==> config.mk <==
export PLATFORM = asap7
export DESIGN_NAME = lu_share_ctrl
export DESIGN_NICKNAME = d
export VERILOG_FILES = /design/src/rtl/lu_share_ctrl.sv
export SDC_FILE = /design/constraint.sdc
export NUM_CORES = 1
export LEC_CHECK = 0
export ABC_AREA = 1
export BUFFER_PORTS_ARGS = -buffer_cell BUFx4_ASAP7_75t_R
export CORE_UTILIZATION = 38
export CORNER = WC
export DETAILED_ROUTE_END_ITERATION = 8
export SETUP_SLACK_MARGIN = 10.0
export SLEW_MARGIN = 30
export SYNTH_ARGS = -nofsm -noshare
export SYNTH_HDL_FRONTEND = slang
export SYNTH_SLANG_ARGS = --single-unit
==> constraint.sdc <==
# times in ps, capacitances in fF
create_clock -name clk -period 1420 [get_ports clk]
set_clock_uncertainty 15 [all_clocks]
set_input_delay 284 -clock clk [delete_from_list [all_inputs] [get_ports clk]]
set_output_delay 284 -clock clk [all_outputs]
set_load 5 [all_outputs]
==> src/rtl/lu_share_ctrl.sv <==
`default_nettype none
// ============================================================================
// Module   : lu_share_ctrl
// Brief    : Round-robin sharing of one pipelined bitwise logic unit among
//            N requesters, with tag tracking and per-requester responses.
// Revision : 1.0
// ============================================================================
module lu_share_ctrl #(
   parameter int N   = 4,
   parameter int W   = 1,
   parameter int LAT = 2
) (
   input  logic           clk,
   input  logic           rst,
   input  logic [N-1:0]   req,
   input  logic [N*W-1:0] a,
   input  logic [N*W-1:0] b,
   input  logic [N*W-1:0] c,
   output logic [N-1:0]   gnt,
   output logic           unit_vld,
   output logic [W-1:0]   unit_a,
   output logic [W-1:0]   unit_b,
   output logic [W-1:0]   unit_c,
   input  logic [W-1:0]   unit_d,
   input  logic [W-1:0]   unit_f,
   output logic [N-1:0]   rsp_valid,
   output logic [W-1:0]   rsp_d,
   output logic [W-1:0]   rsp_f,
   output logic           busy
);

   localparam int            PW       = (N > 1) ? $clog2(N) : 1;
   localparam logic [PW-1:0] LAST_IDX = PW'(N - 1);

   logic [PW-1:0]          ptr_q, ptr_d;
   logic [N-1:0]           out_q, out_d;
   logic                   vld_q, vld_d;
   logic [W-1:0]           a_q, a_d;
   logic [W-1:0]           b_q, b_d;
   logic [W-1:0]           c_q, c_d;
   logic [PW-1:0]          id_q, id_d;
   logic [LAT-1:0]         tag_vld_q;
   logic [LAT-1:0][PW-1:0] tag_id_q;
   logic [N-1:0]           rsp_valid_q, rsp_valid_d;
   logic [W-1:0]           rsp_d_q, rsp_d_d;
   logic [W-1:0]           rsp_f_q, rsp_f_d;
   logic                   busy_q, busy_d;

   logic [N-1:0]           elig;
   logic                   gnt_any;
   logic [PW-1:0]          gnt_idx;

   function automatic logic [PW-1:0] wrap_idx(input logic [PW-1:0] base, input int k);
      int s;
      s = (int'(base) + k) % N;
      return s[PW-1:0];
   endfunction

   assign elig = req & ~out_q;

   // Round-robin search starting at ptr; reset masks the grant entirely.
   always_comb begin
      gnt_any = 1'b0;
      gnt_idx = ptr_q;
      for (int k = 0; k < N; k++) begin
         if (!gnt_any && elig[wrap_idx(ptr_q, k)]) begin
            gnt_any = 1'b1;
            gnt_idx = wrap_idx(ptr_q, k);
         end
      end
      if (rst) begin
         gnt_any = 1'b0;
      end
   end

   assign gnt = gnt_any ? (N'(1) << gnt_idx) : '0;

   always_comb begin
      ptr_d       = ptr_q;
      vld_d       = gnt_any;
      a_d         = a_q;
      b_d         = b_q;
      c_d         = c_q;
      id_d        = id_q;
      // A slot is never set and cleared in the same cycle, so the order is moot.
      out_d       = (out_q & ~rsp_valid_q) | gnt;
      rsp_valid_d = '0;
      rsp_d_d     = rsp_d_q;
      rsp_f_d     = rsp_f_q;
      if (gnt_any) begin
         ptr_d = (gnt_idx == LAST_IDX) ? '0 : gnt_idx + 1'b1;
         a_d   = a[gnt_idx*W +: W];
         b_d   = b[gnt_idx*W +: W];
         c_d   = c[gnt_idx*W +: W];
         id_d  = gnt_idx;
      end
      if (tag_vld_q[LAT-1]) begin
         rsp_valid_d = N'(1) << tag_id_q[LAT-1];
         rsp_d_d     = unit_d;
         rsp_f_d     = unit_f;
      end
      busy_d = |out_d;
   end

   always_ff @(posedge clk) begin
      if (rst) begin
         ptr_q       <= '0;
         out_q       <= '0;
         vld_q       <= 1'b0;
         a_q         <= '0;
         b_q         <= '0;
         c_q         <= '0;
         id_q        <= '0;
         rsp_valid_q <= '0;
         rsp_d_q     <= '0;
         rsp_f_q     <= '0;
         busy_q      <= 1'b0;
      end else begin
         ptr_q       <= ptr_d;
         out_q       <= out_d;
         vld_q       <= vld_d;
         a_q         <= a_d;
         b_q         <= b_d;
         c_q         <= c_d;
         id_q        <= id_d;
         rsp_valid_q <= rsp_valid_d;
         rsp_d_q     <= rsp_d_d;
         rsp_f_q     <= rsp_f_d;
         busy_q      <= busy_d;
      end
   end

   // Tag pipeline: the last stage lines up with the unit's result outputs.
   always_ff @(posedge clk) begin
      if (rst) begin
         tag_vld_q <= '0;
         tag_id_q  <= '0;
      end else begin
         tag_vld_q[0] <= vld_q;
         tag_id_q[0]  <= id_q;
         for (int s = 1; s < LAT; s++) begin
            tag_vld_q[s] <= tag_vld_q[s-1];
            tag_id_q[s]  <= tag_id_q[s-1];
         end
      end
   end

   assign unit_vld  = vld_q;
   assign unit_a    = a_q;
   assign unit_b    = b_q;
   assign unit_c    = c_q;
   assign rsp_valid = rsp_valid_q;
   assign rsp_d     = rsp_d_q;
   assign rsp_f     = rsp_f_q;
   assign busy      = busy_q;

endmodule
`default_nettype wire

=== Yosys cells after proc, flatten, opt, wreduce, memory -nomap -nowiden ===
Index checks and enable logic that the tools add are counted.

* Reduce and logical (&&, ||, !) cells: 8
* Shift-type cells: 5
* Eq/ne operators: 1
* Bitwise gates (word level): 6
* Add/sub/neg operators: 4
* Magnitude comparators: 4
* Multiplexer cells: 18

{| class="wikitable"
|+ Operator list
! cell !! count
|-
| 2-bit by 3-bit less-than comparator with 1-bit output (second input constant) || 4
|-
| 4-bit by 3-bit variable part select with 1-bit output || 3
|-
| 1-bit two-way mux || 9
|-
| 4-bit bitwise AND || 2
|-
| 1-bit binary-select mux with 2-bit select || 4
|-
| 2-bit two-way mux || 4
|-
| 4-bit inverter || 2
|-
| 1-bit by 2-bit << shifter with 4-bit output (first input constant) || 2
|-
| 2-bit by 1-bit adder with 2-bit output (second input constant) || 2
|-
| 2-bit adder (second input constant) || 2
|-
| 4-bit two-way mux || 1
|-
| 4-bit OR || 1
|-
| 4-bit OR reduction || 1
|-
| 1-bit logical AND || 3
|-
| 1-bit zero test || 3
|-
| 2-bit == test (second input constant) || 1
|-
| 2-bit OR reduction || 1
|-
| 1-bit inverter || 1
|}

* Output and inout bits: 15
* Bits in registers: 25
* Input port bits: 20

=== Depth between registers and ports, before layout ===
* Depth after elaboration: 18
* Depth in mapped cells: 14
* Mapped depth without buffers: 13

=== Worst setup path after synthesis ===
No wires, ideal clock.

* Kind: input to output
* Start: in req[2]
* End: out gnt[0]
* Arrival time: 637.5 ps
* Setup slack: 483.5 ps
* Stages: 9
* Path buffers: 0
* Required time: 1,121.0 ps
* Path through: AOI21x1 -> OAI21x1 -> NAND2x2 -> NAND2x2 -> NOR2x2 -> NAND2x2 -> NOR2x1 -> AOI21x1 -> NOR2x1

* Longest elaborated chain between the ends: 15
* Elaborated cells on any way between the ends: 25

{| class="wikitable"
|+ RTL lines
! element !! line !! RTL
|-
| from (decl) || 15 || <nowiki>input logic [N-1:0] req,</nowiki>
|-
| 4-bit bitwise AND * || 59 || <nowiki>assign elig = req & ~out_q;</nowiki>
|-
| 1-bit binary-select mux with 2-bit select || 66 || <nowiki>if (!gnt_any && elig[wrap_idx(ptr_q, k)]) begin</nowiki>
|-
| 1-bit two-way mux (not written as such) || 66 ||
|-
| 1-bit two-way mux || 66 ||
|-
| 1-bit zero test || 66 ||
|-
| 1-bit logical AND || 66 ||
|-
| 1-bit two-way mux || 66 ||
|-
| 1-bit zero test || 66 ||
|-
| 1-bit logical AND || 66 ||
|-
| 1-bit two-way mux || 66 ||
|-
| 1-bit zero test || 66 ||
|-
| 1-bit logical AND || 66 ||
|-
| 2-bit two-way mux or 1-bit two-way mux (tied branches) || 66 ||
|-
| 1-bit by 2-bit << shifter with 4-bit output or 1-bit two-way mux (tied branches) || 76, 71 ||
|-
| 4-bit two-way mux * || 76 || <nowiki>assign gnt = gnt_any ? (N'(1) << gnt_idx) : '0;</nowiki>
|-
| to (decl) || 19 || <nowiki>output logic [N-1:0] gnt,</nowiki>
|}

Every way passes the cells marked *; elsewhere a longest branch is shown, timed or not. The select of a mux whose other input is x is not followed.

=== Worst setup path in the final report ===
* Start: in req[1]
* End: out gnt[1]

Same word-level chain as after synthesis.

==> run summary <==
In this run, post-CTS hold repair placed 0 buffers. Highest cell delay on the worst timing path: 92 ps. The overall global routing resource usage was 0.0528. The highest fanout seen on the critical path was 11. The core region is 58.8 um2. The count of final setup violators is 0, and the number of standard cells after synthesis is 182. The sequential fraction of the synthesis area is 0.312. After global routing the overflow that remains totals 0.

Adder-cell share of the synthesized area: 0. Area share of and/or/nand/nor cells after synthesis: 0.299. Routability-driven placement finished with a final weighted congestion of 0.522.

The worst hold path terminates at tag_id_q[3]$_SDFF_PP0_. For the worst setup slack after placement, the log shows 364 ps. Fraction of layout instances using a drive strength above 1: 0.313. For the number of max-slew violations in the final report, the log shows 0.

Once the clock tree was built, the setup fixing pass inserted 0 buffers. The run finished with clean final reports. Final cycle utilization of the critical path: 0.741. The dominant delay contributor by cell family on the critical path is simple AND/OR/NAND/NOR gates. In this run, synthesis produced a sequential element count of 25.

Fraction of the mapped netlist area in compound gates: 0.287. The layout has 319 filler cells. After clock tree synthesis, the repair step resized 0 gates. During I/O placement, the number of pins put on the boundary was 35.

The slew at the pin closest to its max-slew limit was 195 ps. The total of buffers placed on input and output ports was 34. IR analysis of the VDD net gives a maximum drop of 0.000726 V. After detailed routing, the M3 layer carries 193 um of wire. For this run, the detailed router's first-pass iteration total came to 2.

The count of nets left with antenna violations once routing finished came out at 0. The capturing element type of the critical path is a primary output. The run gives 27.7 um2 as the placement-stage cell area. The routed length per placed instance works out to 1.47 um.

The final sum of negative setup slack was 0 ps. The row count came out at 28. For the number of global-route vias before repair, the log shows 1585. Detailed placement ended at an HPWL of 337 um.

The die covers 96.8 um2. The logs give 23 for the count of distinct cell types in the synthesized netlist and 0 for the number of antenna cells inserted. The worst hold path belongs to the class reg -> reg. The first routing iteration left 17 violations.

Counting cells, the worst reg-to-reg path comes to 11. Wires add up to 398 um. The setup path with the least slack is of type in -> out.

The logs give 14 for the maximum number of pins on one net before global-route repair and 202 for the number of nets in the synthesized netlist. Library cell used as clock root buffer: BUFx2. For flop-to-flop paths, the worst setup slack is 743 ps.

The share of the synthesized netlist area taken by xor and xnor gates came out at 0.0137. The die is 9.84 um tall. STA puts the critical path data arrival time at 753 ps. The final core utilization is 0.477. The library cells used most frequently in the layout, excluding fill and tap cells, are BUFx4, INVx1, AOI21x1.

The number of clock sinks is 25. By area, the combinational part of the netlist is dominated by simple AND/OR/NAND/NOR gates. The area added between synthesis and finish works out to 20.0%. The run gives 0 as the detailed-route DRC error count.

For the worst-skew pair, the clock arrives at the later sink with an insertion delay of 72 ps. The power density over the cells is 4160 nW/um2. The library cell used most frequently in the layout, excluding fill and tap cells, is BUFx4. The clock-pin slew reported for the worst setup and hold paths after clock tree synthesis came out at 58 ps.

In this run the critical register-to-register path is captured at busy$_SDFF_PP0_. The post-route M2 wirelength is 169 um. After synthesis the cells add up to 23.3 um2.

TritonCTS built the clock tree. The clock passes through at most 2 buffers. The tools report the normalized max-slew margin as 0.389. At the worst endpoint, the required time is 1121 ps. The die is 9.84 um wide.

The tools report the startpoint of the lowest-slack register-to-register path as ptr_q[0]$_SDFFE_PP0P_. After synthesis, the mean cell area works out to 0.128 um2. In the routed layout, each cell is associated on average with a via count of 5.61.

Summing over every cut layer, the via total after detailed routing is 1514. Max-cap violations in this run came to 0. For the finished layout, the period the worst path requires is 1052 ps. The cell count of the worst hold path was 1; the leakage component of the power was 318 nW. The worst setup path is launched from an input port. Walking the worst path, the cells encountered are BUFx4, AOI21x1, OAI21x1, NAND2x2, NAND2x2, NOR2x2, AOI21x1, NAND3x1, NOR2x2, BUFx4.

Setup repair after global routing left no endpoint under its margin. For the achievable clock frequency, the log shows 951 MHz. Counting the buffers created by CTS gives 3. The run gives 20 um as the total M4 wirelength after detailed routing. The source of the worst hold timing path is tag_id_q[1]$_SDFF_PP0_. Cell area after layout: 28.0 um2.

The setup slack of the critical path after layout is 368 ps, and the final hold violation count is 0. The design draws 0.117 mW. The final layout net count came out at 235. The combined buffer and inverter count along the critical path came out at 2. For the first-pass GRT wire length, the log shows 683 um.

The run gives 0.397 as the initial core utilization. For the depth of the CTS H-tree, the log shows 1. For this design, the slowest cell found on the critical path is NAND3x1. The synthesis warning total is 1.
==> per-layer routing <==
layer / vias to the layer above / global-route usage / part of all wire
M2: 795 / 0.118 / 0.42
M7: - / 0 / 0
M6: 0 / 0 / 0
M1: 653 / - / -
M5: 0 / 0.0108 / 0.035
M4: 20 / 0.0212 / 0.050
M3: 46 / 0.106 / 0.48
==> final cells by class <==
class	count	area (um2)	share of cell area
multi-input combinational	121	14.0	0.499
tap	56	1.63	0.0583
timing repair buffer	34	3.47	0.124
clock buffer	4	0.292	0.0104
inverter	30	1.34	0.0479
sequential	25	7.29	0.260
==> synth_stat cells <==
cell	instances	area [um2]
NAND2x2	8	1.17
XNOR2x2	1	0.160
OAI21x1	24	2.80
NOR2x2	4	0.583
BUFx6f	1	0.146
OR2x2	2	0.175
OA211x2	1	0.117
NAND3x1	9	1.44
NOR3x1	3	0.481
AOI22x1	1	0.146
AOI21x1	26	3.03
AND4x1	4	0.408
INVx3	1	0.0729
BUFx3	1	0.0875
AND2x2	5	0.437
BUFx2	3	0.219
BUFx12f	1	0.262
NOR2x1	13	1.14
DFFHQNx1	25	7.29
INVx1	29	1.27
NAND2x1	13	1.14
OA21x2	6	0.612
XOR2x2	1	0.160
==> cell families (layout without fill, tap and decap cells) <==
logic type             after synthesis  in the layout
XOR/XNOR                             2              2
AO/OA/AOI/OAI                       58             58
flip-flops                          25             25
buffers and inverters               36             68
AND/OR/NAND/NOR                     61             61
==> registers in the layout, summed over array words and instances, names as in the netlist <==
| register | cells |
|---|---|
| rsp_f | 1 |
| unit_c | 1 |
| tag_id_q | 4 |
| busy | 1 |
| unit_vld | 1 |
| unit_b | 1 |
| unit_a | 1 |
| tag_vld_q | 2 |
| rsp_d | 1 |
| ptr_q | 2 |
| rsp_valid | 4 |
| out_q | 4 |
| id_q | 2 |
==> power breakdown <==
group	total (mW)	switching [mW]	leakage, nW	internal (mW)
Sequential	0.0295	0.00430	68.6	0.0251
Combinational	0.0805	0.0516	246	0.0287
Clock	0.00669	0.00445	3.77	0.00224
==> worst max-delay path by stage <==
| stage | from | endpoint | slack [ps] | cells past startpoint |
|---|---|---|---|---|
| after floorplan | req[2] | gnt[0] | 484 | 9 |
| after detailed placement | req[0] | gnt[1] | 364 | 10 |
| after global placement | req[1] | gnt[1] | 371 | 10 |
| after global routing | ptr_q[0]$_SDFFE_PP0P_ | gnt[1] | 336 | 10 |
| after CTS | req[0] | gnt[1] | 363 | 10 |
| final | req[1] | gnt[1] | 368 | 10 |
==> worst reg2reg max path: stages, from the launching register on <==
cell and delay [ps]:
DFFHQNx1 161, INVx3 65, AOI21x1 37, OAI21x1 36, NAND2x2 37, NAND2x2 41
NOR2x2 31, AOI21x1 90, NAND3x1 61, OAI21x1 40, NOR2x1 29, AOI21x1 18
==> stage by stage <==
| step | std cells | hold WS [ps] |
|---|---|---|
| 5_1_grt | 270 | 52.9 |
| 3_3_place_gp | 266 | 56.9 |
| 3_5_place_dp | 266 | 57.1 |
| 2_1_floorplan | 182 | 56.7 |
| 6_report | 270 | 51.5 |
| 4_1_cts | 270 | 51.5 |
(Power assumes the default switching activity.)
